[src/rtl/johnson_count_decoder.sv]
// johnson_count_decoder
//   Brings three 5-bit Johnson-coded decade digits from an asynchronous
//   ring-oscillator counter into the i_clk domain. Each sample must stay
//   unchanged for pCONFIRM consecutive cycles before it is accepted. It is
//   then checked for valid digit codes, decoded to a binary count 0..999 and
//   compared with the previously accepted count.
//
// Ports
//   i_clk    system clock
//   i_rst    synchronous active-high reset
//   i_100    hundreds digit, Johnson code (async)
//   i_010    tens digit, Johnson code (async)
//   i_001    ones digit, Johnson code (async)
//   o_count  last accepted count, binary 0..999
//   o_delta  (o_count - previous accepted count) mod 1000
//   o_valid  one-cycle pulse when o_count/o_delta update
//   o_err    sticky flag: an accepted sample held an invalid digit code

// Per-digit Johnson decoder. This is a pure lookup. ok is low for the 22
// codes that a 5-stage Johnson counter never produces.
module johnson_digit_dec (
  input  logic [4:0] code,
  output logic [3:0] val,
  output logic       ok
);
  always_comb begin
    val = 4'd0;
    ok  = 1'b1;
    case (code)
      5'b00000: val = 4'd0;
      5'b00001: val = 4'd1;
      5'b00011: val = 4'd2;
      5'b00111: val = 4'd3;
      5'b01111: val = 4'd4;
      5'b11111: val = 4'd5;
      5'b11110: val = 4'd6;
      5'b11100: val = 4'd7;
      5'b11000: val = 4'd8;
      5'b10000: val = 4'd9;
      default:  ok  = 1'b0;
    endcase
  end
endmodule

module johnson_count_decoder #(
  parameter int pCONFIRM = 4
) (
  input  logic       i_clk,
  input  logic       i_rst,
  input  logic [4:0] i_100,
  input  logic [4:0] i_010,
  input  logic [4:0] i_001,
  output logic [9:0] o_count,
  output logic [9:0] o_delta,
  output logic       o_valid,
  output logic       o_err
);
  localparam int NUM_DIG = 3;           // [2]=hundreds [1]=tens [0]=ones
  localparam logic [3:0] RUN_MAX = 4'(pCONFIRM);
  localparam logic [3:0] RUN_PRE = 4'(pCONFIRM - 2);

  logic [NUM_DIG-1:0][4:0] din, s1, s2, r_prev, stb_val;
  logic [NUM_DIG-1:0][3:0] dec_val, dig_q;
  logic [NUM_DIG-1:0]      dec_ok, dig_ok;
  logic [3:0]              r_run;
  logic [1:0]              vld_pipe;    // [0] stable sample captured, [1] decoded
  logic                    same, stable;
  logic [9:0]              r_acc, count, delta;

  assign din = {i_100, i_010, i_001};

  // Two-flop synchronizer. Individual bits may resolve on different cycles
  // during a transition. The run filter below rejects those torn samples.
  always_ff @(posedge i_clk) begin
    if (i_rst) begin
      s1 <= '0;
      s2 <= '0;
    end else begin
      s1 <= din;
      s2 <= s1;
    end
  end

  // Run filter. The stable event is the single cycle in which r_run steps
  // from pCONFIRM-2 to pCONFIRM-1. r_run saturates at pCONFIRM, so a long
  // run never passes through that step a second time.
  assign same   = (s2 == r_prev);
  assign stable = same && (r_run == RUN_PRE);

  always_ff @(posedge i_clk) begin
    if (i_rst) begin
      r_prev <= '0;
      r_run  <= '0;
    end else begin
      r_prev <= s2;
      if (!same)                r_run <= '0;
      else if (r_run != RUN_MAX) r_run <= r_run + 4'd1;
    end
  end

  // Capture the confirmed sample, then decode it on the next cycle.
  genvar g;
  generate
    for (g = 0; g < NUM_DIG; g++) begin : g_dig
      johnson_digit_dec u_dec (
        .code (stb_val[g]),
        .val  (dec_val[g]),
        .ok   (dec_ok[g])
      );
    end
  endgenerate

  always_ff @(posedge i_clk) begin
    if (i_rst) begin
      vld_pipe <= '0;
      stb_val  <= '0;
      dig_q    <= '0;
      dig_ok   <= '0;
    end else begin
      vld_pipe <= {vld_pipe[0], stable};
      if (stable)      stb_val <= s2;
      if (vld_pipe[0]) begin
        dig_q  <= dec_val;
        dig_ok <= dec_ok;
      end
    end
  end

  // Arithmetic stage. All terms are at most 999, so 10 bits are enough.
  // The wrap branch can overflow in an intermediate step, but the final
  // result is always below 1000, so modulo-1024 arithmetic gives the right
  // value.
  assign count = 10'(dig_q[2]) * 10'd100 + 10'(dig_q[1]) * 10'd10 + 10'(dig_q[0]);
  assign delta = (count >= r_acc) ? (count - r_acc) : (count + 10'd1000 - r_acc);

  always_ff @(posedge i_clk) begin
    if (i_rst) begin
      r_acc   <= '0;
      o_delta <= '0;
      o_valid <= 1'b0;
      o_err   <= 1'b0;
    end else begin
      o_valid <= 1'b0;
      if (vld_pipe[1]) begin
        if (!(&dig_ok)) begin
          o_err <= 1'b1;
        end else if (count != r_acc) begin
          r_acc   <= count;
          o_delta <= delta;
          o_valid <= 1'b1;
        end
      end
    end
  end

  // The accepted count is the reference for the next delta. It is exported
  // directly so the two values can never disagree.
  assign o_count = r_acc;

endmodule

[config.mk]
export PLATFORM = asap7
export DESIGN_NAME = johnson_count_decoder
export DESIGN_NICKNAME = d
export VERILOG_FILES = /design/src/rtl/johnson_count_decoder.sv
export SDC_FILE = /design/constraint.sdc
export NUM_CORES = 1
export LEC_CHECK = 0
export ABC_CLOCK_PERIOD_IN_PS = 2010
export BUFFER_PORTS_ARGS = -buffer_cell BUFx4_ASAP7_75t_R
export CORE_AREA = 2 2 13.9 14.1
export CORNER = WC
export CTS_BUF_LIST = BUFx8_ASAP7_75t_R
export DETAILED_ROUTE_END_ITERATION = 16
export DIE_AREA = 0 0 15.9 16.1
export PLACE_DENSITY_LB_ADDON = 0.08
export SKIP_CTS_REPAIR_TIMING = 1
export SYNTH_ARGS = -nofsm -noshare
export SYNTH_HDL_FRONTEND = slang
export SYNTH_SLANG_ARGS = --single-unit
[constraint.sdc]
# times in ps, capacitances in fF
create_clock -name i_clk -period 2010 [get_ports i_clk]
set_clock_uncertainty 5 [all_clocks]
set_input_delay 502.5 -clock i_clk [delete_from_list [all_inputs] [get_ports i_clk]]
set_output_delay 502.5 -clock i_clk [all_outputs]
set_load 2 [all_outputs]
==> results of run 1 <==
flip-flops by register name (all words and copies together) (netlist names):
name / cells
o_count: 10
r_prev: 15
o_err: 1
dig_ok: 3
stb_val: 15
o_valid: 1
o_delta: 10
dig_q: 12
s2: 15
s1: 15
vld_pipe: 2
r_run: 4
cells by family after synthesis:
group	after synthesis
adders and majority gates	17
xor gates and xnor gates	49
DFF	103
AOI/OAI and AO/OA	152
and+or+nand+nor	238
buffers and inverters	152
cells in the mapped netlist, types with 4 or more instances:
| library cell | count |
|---|---|
| DFFHQNx1 | 103 |
| INVx1 | 77 |
| NAND2x1 | 52 |
| BUFx2 | 51 |
| NOR2x1 | 47 |
| AND2x2 | 39 |
| OA211x2 | 35 |
| AO21x1 | 34 |
| XNOR2x2 | 33 |
| OR3x1 | 19 |
| AND3x1 | 16 |
| OA21x2 | 15 |
| OR2x2 | 15 |
| BUFx6f | 13 |
| OR4x1 | 13 |
| AND4x1 | 12 |
| AO221x1 | 12 |
| XOR2x2 | 12 |
| AOI21x1 | 11 |
| FAx1 | 11 |
| OAI21x1 | 10 |
| AND5x1 | 9 |
| AOI211x1 | 8 |
| AO32x1 | 6 |
| BUFx3 | 6 |
| MAJx2 | 6 |
| NAND3x1 | 5 |
| NOR3x1 | 4 |
| OR5x1 | 4 |
| XNOR2x1 | 4 |
routing by layer:
layer / vias to the layer above / share of wire / GRT usage
M7: - / 0 / 0
M2: 3058 / 0.36 / 0.141
M5: 0 / 0.020 / 0.0179
M1: 2306 / - / -
M6: 0 / 0 / 0
M3: 198 / 0.55 / 0.154
M4: 33 / 0.068 / 0.0209
stage by stage:
| stage | utilization | cell area (um2) | instances |
|---|---|---|---|
| final | 0.676 | 95.0 | 781 |
| after global placement | 0.655 | 92.1 | 765 |
| after CTS | 0.676 | 95.0 | 781 |
| after global routing | 0.676 | 95.0 | 781 |
| after detailed placement | 0.655 | 92.1 | 765 |
| after floorplan | - | 92.0 | 711 |
where the power goes:
part,internal [uW],switching (uW)
clock,13.9,18.0
sequential,48.4,0.618
combinational,1.86,1.43
area by class of cell:
| cell class | count | area share |
|---|---|---|
| clock buffer | 9 | 0.0166 |
| clock inverter | 7 | 0.0140 |
| inverter | 79 | 0.0368 |
| multi-input combinational | 456 | 0.548 |
| sequential | 103 | 0.316 |
| tap | 88 | 0.0270 |
| timing repair buffer | 39 | 0.0416 |
worst register-to-register path: cells and delay by family (launching register included):
family | cells | stage delay, ps
AOI/OAI and AO/OA | 3 | 95
adders and majority gates | 3 | 302
buffers and inverters | 2 | 90
DFF | 1 | 161
and+or+nand+nor | 8 | 392
worst paths after layout:
path / from / endpoint / slack [ps] / cells after the start
max: dig_q[8]$_SDFFE_PP0P_ / o_delta[9]$_SDFFE_PP0P_ / 946 / 16
min: s1[0]$_SDFF_PP0_ / s2[0]$_SDFF_PP0_ / 62 / 1
max reg2reg: dig_q[8]$_SDFFE_PP0P_ / o_delta[9]$_SDFFE_PP0P_ / 946 / 16
min reg2reg: s1[0]$_SDFF_PP0_ / s2[0]$_SDFF_PP0_ / 62 / 1
==> impl_metrics.csv, run 1 <==
group,metric,value,unit
floorplan,io_pins,39,
clock_network,cts_max_level,3,
floorplan,dieHeight,16.1,um
sta,fin_crit_sh,0.529,
worst_setup_path,cp.arrival,1119,ps
logic_synthesis,yosys.area_share.simple,0.243,
worst_setup_path,critPathTopFamily,"simple AND/OR/NAND/NOR gates",
logic_synthesis,synth_seq_cells,103,
sta,totalNegativeSetupSlack,0,ps
routing,drt_iter0_markers,161,
finish,fillers,729,
logic_synthesis,ys_seq_area_frac,0.326,
worst_setup_path,cp_common_cell,"FAx1",
worst_setup_path,path_cells,"FAx1, AND2x2, FAx1, INVx1, NAND2x1, AOI21x1, FAx1, INVx1, AND2x2, OR5x1, OR3x1, AOI22x1, AO211x2, AND4x1, OR4x1, AND3x1",
logic_synthesis,syn_avg_cell_area,0.129,um2
worst_setup_path,critPathSlowestCell,"DFFHQNx1",
grt,grt_pass1_wl,2.38,mm
sta,worstMarginPinSlew,251,ps
logic_synthesis,synth_async_sr_flop_share,0,
sta,drv_slew,0,
finish,multi_input_area,52.0,um2
routing,drcViolationCount,0,
sta,hold_viol_final,0,
worst_setup_path,criticalPathCategory,"reg -> reg",
finish,layout_commonest_cell,"DFFHQNx1",
logic_synthesis,post_synth_num_cell_types,46,
floorplan,start_util,0.655,
finish,antenna_cells,0,
routing,dr_wl_m3,787,um
sta,fin_hold_ws,62.4,ps
worst_setup_path,cp_slowest_stage_delay,161,ps
logic_synthesis,synth-compound-area-share,0.203,
worst_hold_path,hp-class,"reg -> reg",
finish,regArea,30.0,um2
routing,dr_total_vias,5595,
clock_network,path_clk_slew,31,ps
logic_synthesis,synth_nets,739,
worst_setup_path,cp-start-kind,"register",
worst_setup_path,end_kind,"register",
routing,via_per_inst,7.16,
logic_synthesis,yosys.area_share.xor_xnor,0.0860,
worst_setup_path,cp_max_fo,15,
routing,m2_length,518,um
grt,grt.overflow.total,0,
logic_synthesis,synth_top_cell_by_area,"DFFHQNx1",
finish,mostFrequentLayoutCells,"DFFHQNx1 (103), INVx1 (76), NAND2x1 (52)",
clock_network,cts_num_sinks,103,
logic_synthesis,synth-adder-area-share,0.0330,
grt,grtUsageTotal,0.0694,
logic_synthesis,netlist.area_leader.share,0.326,
placed_design,place_congestion,0.535,
logic_synthesis,synth_comb_area_leader,"simple AND/OR/NAND/NOR gates",
worst_setup_path,worst-path-buf-inv,2,
floorplan,floorplan.rows,44,
floorplan,die_w,15.9,um
worst_setup_path,required,2065,ps
routing,wl_per_cell,1.84,um
power,p_leak,1.37,uW
finish,nets,716,
power,max-vdd-ir-drop,0.000482,V
job,cap_viol_max_count,0,
sta,timing.fmax,0.940,GHz
routing,dr_wl_m4,98,um
finish,syn_to_final_growth,3.20,%
clock_network,ctsLongestPathBuffers,2,
power,power,85.6,uW
routing,wl,1.43,mm
clock_network,cts.root.buffer_cell,"BUFx8",
sta,post-route-worst-setup-slack,946,ps
outcome,status,"completed",
clock_network,cts_buffers,9,
logic_synthesis,synthCells,711,
clock_network,insertion_delay,81,ps
clock_network,cts_tree,"done",
logic_synthesis,yosysWarnings,1,
sta,setup_viol,0,
placed_design,portBuffers,38,
placed_design,dp_hpwl,1.10,mm
floorplan,coreArea,140,um2
floorplan,design.die.area,256,um2
routing,drtPass1Iterations,4,
placed_design,pre_cts_ws,957,ps
power,power_density,901,mW/mm2
logic_synthesis,synth.cell_area,92.0,um2
logic_synthesis,ys_top_cells_by_area,"DFFHQNx1 (33%), XNOR2x2 (5.8%), NAND2x1 (4.9%), NOR2x1 (4.5%), OA211x2 (4.4%)",
finish,drive_above_1_share,0.332,
sta,period_needed,1064,ps
sta,slew_headroom,0.216,
logic_synthesis,synthFlopType,"DFFHQNx1",
sta,rsz0062_at_grt,"false",
grt,grt_pass1_vias,5180,
grt,grt_max_degree,53,
routing,ant_nets,0,
No activity file was read; power rests on OpenSTA's default activity.
==> run 2, diff against run 1 <==
--- a/config.mk
+++ b/config.mk
@@ -5,13 +5,13 @@
 export SDC_FILE = /design/constraint.sdc
 export NUM_CORES = 1
 export LEC_CHECK = 0
-export ABC_CLOCK_PERIOD_IN_PS = 2010
+export ABC_CLOCK_PERIOD_IN_PS = 970
 export BUFFER_PORTS_ARGS = -buffer_cell BUFx4_ASAP7_75t_R
-export CORE_AREA = 2 2 13.9 14.1
+export CORE_AREA = 2 2 14.9 15.1
 export CORNER = WC
 export CTS_BUF_LIST = BUFx8_ASAP7_75t_R
 export DETAILED_ROUTE_END_ITERATION = 16
-export DIE_AREA = 0 0 15.9 16.1
+export DIE_AREA = 0 0 16.9 17.1
 export PLACE_DENSITY_LB_ADDON = 0.08
 export SKIP_CTS_REPAIR_TIMING = 1
 export SYNTH_ARGS = -nofsm -noshare
==> constraint.sdc (replaced) <==
# times in ps, capacitances in fF
create_clock -name i_clk -period 970 [get_ports i_clk]
set_clock_uncertainty 5 [all_clocks]
set_input_delay 242.5 -clock i_clk [delete_from_list [all_inputs] [get_ports i_clk]]
set_output_delay 242.5 -clock i_clk [all_outputs]
set_load 2 [all_outputs]
==> run 2 against run 1 <==
Sequential share of layout area decreased by 0.39 points. Non-clock buffer count increased by 15. Routed wire length increased by 2.9%. Critical path type unchanged. Critical endpoint unchanged. Largest cell class unchanged. Highest routed layer unchanged.
==> impl_metrics.csv, run 2 (same netlist as run 1, synthesis figures left out) <==
group,metric,value,unit
outcome,status,"completed",
floorplan,start_util,0.567,
floorplan,coreArea,162,um2
worst_setup_path,crit_path_start,"dig_q[9]$_SDFFE_PP0P_",
sta,timing.fmax,1.06,GHz
grt,grt_pass1_wl,2.48,mm
grt,grt.overflow.total,0,
finish,syn_to_final_growth,4.50,%
clock_network,cts_buffers,9,
clock_network,cts.root.buffer_cell,"BUFx8",
routing,dr_total_vias,5568,
routing,m2_length,542,um
worst_setup_path,cp_common_cell,"FAx1",
floorplan,io_pins,39,
sta,period_needed,939,ps
power,p_int,135,uW
floorplan,die_w,16.9,um
power,swShare,0.231,
worst_setup_path,r2r-start,"dig_q[9]$_SDFFE_PP0P_",
worst_setup_path,critPathSlowestCell,"DFFHQNx1",
worst_setup_path,required,1024,ps
placed_design,dp_hpwl,1.15,mm
placed_design,place_congestion,0.560,
routing,ant_nets,0,
job,cap_viol_max_count,0,
clock_network,path_clk_slew,31,ps
finish,mostFrequentLayoutCells,"DFFHQNx1 (103), INVx1 (76), NAND2x1 (52)",
power,power,177,uW
worst_setup_path,cp_slowest_stage_delay,89,ps
worst_setup_path,ff2ff_path_depth,17,
clock_network,ctsLongestPathBuffers,2,
sta,fin_hold_ws,63.2,ps
routing,drcViolationCount,0,
sta,rsz0062_at_grt,"false",
clock_network,cts_tree,"done",
placed_design,place_inst,784,
clock_network,insertion_delay,80,ps
finish,nets,731,
finish,drive_above_1_share,0.347,
floorplan,dieHeight,17.1,um
power,power_frac_clock,0.380,
routing,drtPass1Iterations,4,
worst_setup_path,worst-path-buf-inv,3,
routing,via_per_inst,6.94,
worst_setup_path,path_cells,"INVx2, FAx1, INVx1, FAx1, OR3x2, AND3x1, OR2x2, FAx1, INVx1, AND2x2, OR5x1, OR3x1, AOI22x1, AO211x2, AND4x1, OR4x1, AND3x1",
worst_setup_path,cp.arrival,993,ps
grt,grt_pass1_vias,5334,
finish,fillers,865,
finish,layout_commonest_cell,"DFFHQNx1",
worst_setup_path,cp_max_fo,10,
grt,grt_max_degree,48,
worst_setup_path,r2r-end,"o_delta[9]$_SDFFE_PP0P_",
sta,setup_viol,0,
finish,antenna_cells,0,
power,p_sw,40.9,uW
sta,drv_slew,0,
finish,instances_no_fill,802,
placed_design,portBuffers,38,
power,p_leak,1.40,uW
sta,totalNegativeSetupSlack,0,ps
worst_setup_path,criticalPathCategory,"reg -> reg",
routing,wl,1.48,mm
worst_setup_path,cp-endpoint,"o_delta[9]$_SDFFE_PP0P_",
worst_setup_path,worst-path-stages,17,
worst_hold_path,hp-class,"reg -> reg",
floorplan,floorplan.rows,47,
sta,hold_viol_final,0,
sta,fin_crit_sh,0.968,
worst_setup_path,reg2reg_slack,31,ps
floorplan,design.die.area,289,um2
routing,wl_per_cell,1.84,um
clock_network,cts_max_level,3,
power,pwr-share-comb,0.045,
routing,top_layer_used,"M5",
power,power_density,1840,mW/mm2
sta,worstMarginPinSlew,232,ps
grt,grtUsageTotal,0.0636,
sta,slew_headroom,0.276,
worst_setup_path,cp-start-kind,"register",
routing,dr_wl_m3,809,um
routing,dr_wl_m4,93,um
routing,drt_iter0_markers,187,
worst_setup_path,end_kind,"register",
clock_network,cts_num_sinks,103,
worst_setup_path,critPathTopFamily,"simple AND/OR/NAND/NOR gates",
power,p_seq_frac,0.574,
power,max-vdd-ir-drop,0.000731,V
-- run 2: cell count changes in the layout (fill, tap and decap cells not counted), sizes merged --
cell,previous run,this run
BUF,48,64
CKINVDC,3,2
-- run 2: power groups by stage --
| stage | clock network, uW | logic [uW] | registers, uW |
|---|---|---|---|
| 2_1_floorplan | 0 | 6.53 | 105 |
| 3_3_place_gp | 0 | 8.06 | 105 |
| 3_5_place_dp | 0 | 8.09 | 105 |
| 4_1_cts | 68.6 | 8.11 | 102 |
| 5_1_grt | 71.5 | 8.38 | 102 |
| 6_report | 67.4 | 8.04 | 102 |
-- run 2: cell type report --
class                      count  area [um2]  share of cell area
multi-input combinational    456        52.0               0.541
sequential                   103        30.0               0.312
timing repair buffer          54        5.13              0.0534
inverter                      79        3.50              0.0364
tap                           94        2.74              0.0285
clock buffer                  10        1.75              0.0182
clock inverter                 6       0.977              0.0102
-- run 2: worst reg2reg max path, stage delays in order, from the launching register on --
cell,delay (ps)
DFFHQNx1,89
INVx2,47
FAx1,82
INVx1,37
FAx1,54
OR3x2,82
AND3x1,36
OR2x2,45
FAx1,54
INVx1,23
AND2x2,37
OR5x1,81
OR3x1,57
AOI22x1,31
AO211x2,40
AND4x1,53
OR4x1,31
AND3x1,37
-- run 2: metrics by stage --
step	worst slack, ps	cell area, um2	util
final	30.8	96.2	0.592
after global routing	3.87	96.2	0.592
after CTS	30.2	95.9	0.591
after detailed placement	33.3	93.2	0.574
after global placement	41.7	93.2	0.574
after floorplan	3.26	92.0	-
-- run 2: per-layer routing --
layer  up-vias  GRT usage
M1        2334          -
M2        3016      0.131
M3         184      0.141
M4          34     0.0173
M5           0     0.0160
M6           0          0
M7           -          0
-- run 2: worst min path at each step --
stage	start	slack (ps)	cells past startpoint	endpoint
floorplan	s1[0]$_SDFF_PP0_	67	1	s2[0]$_SDFF_PP0_
global placement	s1[1]$_SDFF_PP0_	67	1	s2[1]$_SDFF_PP0_
detailed placement	s1[8]$_SDFF_PP0_	67	1	s2[8]$_SDFF_PP0_
CTS	s1[0]$_SDFF_PP0_	63	1	s2[0]$_SDFF_PP0_
global route	s1[11]$_SDFF_PP0_	65	1	s2[11]$_SDFF_PP0_
finish	s1[0]$_SDFF_PP0_	63	1	s2[0]$_SDFF_PP0_
==> run 3, diff against run 2 <==
--- a/config.mk
+++ b/config.mk
@@ -12,6 +12,7 @@
 export CTS_BUF_LIST = BUFx8_ASAP7_75t_R
 export DETAILED_ROUTE_END_ITERATION = 16
 export DIE_AREA = 0 0 16.9 17.1
+export GPL_TIMING_DRIVEN = 0
 export PLACE_DENSITY_LB_ADDON = 0.08
 export SKIP_CTS_REPAIR_TIMING = 1
 export SYNTH_ARGS = -nofsm -noshare
==> run 3 against run 2 <==
Sequential share of layout area down 2.2 points. Critical path type unchanged. Via count rose by 9.0%. Total power up 1.3%. Setup slack got worse by 26 ps. Non-clock buffer count grew 77. Sequential power about the same. Critical endpoint unchanged. Core utilization up 4.5 points.
==> impl_metrics.csv, run 3 (same netlist as run 1, synthesis figures left out) <==
group,metric,value,unit
outcome,status,"completed",
finish,syn_to_final_growth,12.4,%
worst_setup_path,critPathSlowestCell,"FAx1",
power,power,179,uW
finish,nets,808,
power,power_density,1740,mW/mm2
finish,final_util,0.637,
worst_setup_path,cp_max_fo,7,
power,p_int,134,uW
clock_network,cts.root.buffer_cell,"BUFx8",
sta,period_needed,965,ps
power,p_leak,1.60,uW
finish,drive_above_1_share,0.410,
clock_network,path_clk_slew,31,ps
routing,drcViolationCount,0,
routing,via_per_inst,6.90,
grt,grt_pass1_vias,5557,
worst_setup_path,critPathTopFamily,"simple AND/OR/NAND/NOR gates",
sta,worstMarginPinSlew,156,ps
sta,setup_viol,0,
power,pwr-share-comb,0.048,
worst_setup_path,criticalPathCategory,"reg -> reg",
grt,grt.overflow.total,0,
sta,fin_crit_sh,0.995,
grt,grt_pass1_wl,2.61,mm
sta,drv_slew,0,
floorplan,coreArea,162,um2
worst_setup_path,end_kind,"register",
grt,grt_max_degree,21,
worst_setup_path,cp_slowest_stage_delay,108,ps
power,max-vdd-ir-drop,0.000856,V
placed_design,post_dp_cell_area,98.5,um2
sta,timing.fmax,1.04,GHz
power,power_frac_clock,0.385,
clock_network,cts_num_sinks,103,
worst_setup_path,required,1026,ps
sta,rsz0062_at_grt,"true",
finish,layout_commonest_cell,"DFFHQNx1",
floorplan,design.die.area,289,um2
worst_hold_path,hp-class,"reg -> reg",
finish,design_area,103,um2
worst_setup_path,path_cells,"BUFx6f, XOR2x2, FAx1, INVx1, FAx1, INVx1, NAND2x1, AOI21x1, FAx1, INVx1, AND2x2, OR5x1, OR3x1, AOI22x1, AO211x2, AND4x1, OR4x1, AND3x1",
sta,slew_headroom,0.514,
grt,grtUsageTotal,0.0672,
worst_setup_path,cp-start-kind,"register",
routing,ant_nets,0,
finish,antenna_cells,0,
routing,wl,1.61,mm
job,cap_viol_max_count,0,
clock_network,insertion_delay,82,ps
worst_setup_path,cp.arrival,1021,ps
finish,fillers,837,
routing,dr_total_vias,6067,
clock_network,cts_tree,"done",
sta,hold_viol_final,0,
sta,totalNegativeSetupSlack,0,ps
placed_design,portBuffers,37,
clock_network,cts_buffers,9,
power,swShare,0.244,
clock_network,cts_max_level,3,
placed_design,dp_hpwl,1.27,mm
floorplan,start_util,0.567,
floorplan,io_pins,39,
power,p_sw,43.7,uW
floorplan,floorplan.rows,47,
routing,drt_iter0_markers,162,
routing,drtPass1Iterations,4,
placed_design,place_congestion,0.578,
power,p_seq_frac,0.567,
finish,mostFrequentLayoutCells,"DFFHQNx1 (103), INVx1 (77), BUFx2 (71)",
floorplan,dieHeight,17.1,um
floorplan,die_w,16.9,um
routing,wl_per_cell,1.83,um
clock_network,ctsLongestPathBuffers,2,
worst_setup_path,worst-path-buf-inv,4,
run 3: cell types whose count changed in the layout (fill, tap and decap cells not counted), moves of 3 or more:
cell / before / now
BUFx2: 14 / 71
BUFx3: 1 / 7
BUFx6f: 1 / 15
INVx2: 4 / 1
run 3: stage by stage:
| step | setup WS [ps] | hold slack (ps) | std cells |
|---|---|---|---|
| floorplan | 3.26 | 66.7 | 711 |
| global placement | -53.2 | 66.7 | 842 |
| detailed placement | -62.8 | 67.5 | 842 |
| CTS | -63.8 | 64.5 | 858 |
| global route | -24.7 | 65.0 | 879 |
| finish | 4.92 | 64.5 | 879 |
run 3: layer usage:
layer	vias to the layer above	global-route usage	wire, um
M7	-	0	0
M1	2488	-	-
M4	36	0.0177	111
M6	0	0	0
M3	256	0.152	886
M2	3287	0.139	587
M5	0	0.0118	20
run 3: power groups by stage:
stage | combinational (uW) | sequential, uW | clock [uW]
6_report | 8.60 | 102 | 69.1
4_1_cts | 8.64 | 102 | 70.1
3_3_place_gp | 8.59 | 105 | 0
3_5_place_dp | 8.62 | 105 | 0
2_1_floorplan | 6.53 | 105 | 0
5_1_grt | 8.97 | 102 | 73.1
run 3: path summary, 6_finish.rpt:
check | from | cells past startpoint | slack (ps) | end
max | dig_q[6]$_SDFFE_PP0P_ | 18 | 5 | o_delta[9]$_SDFFE_PP0P_
min | s1[3]$_SDFF_PP0_ | 1 | 64 | s2[3]$_SDFF_PP0_
max reg2reg | dig_q[6]$_SDFFE_PP0P_ | 18 | 5 | o_delta[9]$_SDFFE_PP0P_
min reg2reg | s1[3]$_SDFF_PP0_ | 1 | 64 | s2[3]$_SDFF_PP0_
run 3: area by class of cell:
class / instances / area [um2] / area share
buffer: 72 / 6.47 / 0.0626
clock buffer: 9 / 1.57 / 0.0152
clock inverter: 7 / 1.65 / 0.0159
tap: 94 / 2.74 / 0.0265
sequential: 103 / 30.0 / 0.290
timing repair buffer: 59 / 5.39 / 0.0522
multi-input combinational: 456 / 52.0 / 0.503
inverter: 79 / 3.50 / 0.0338
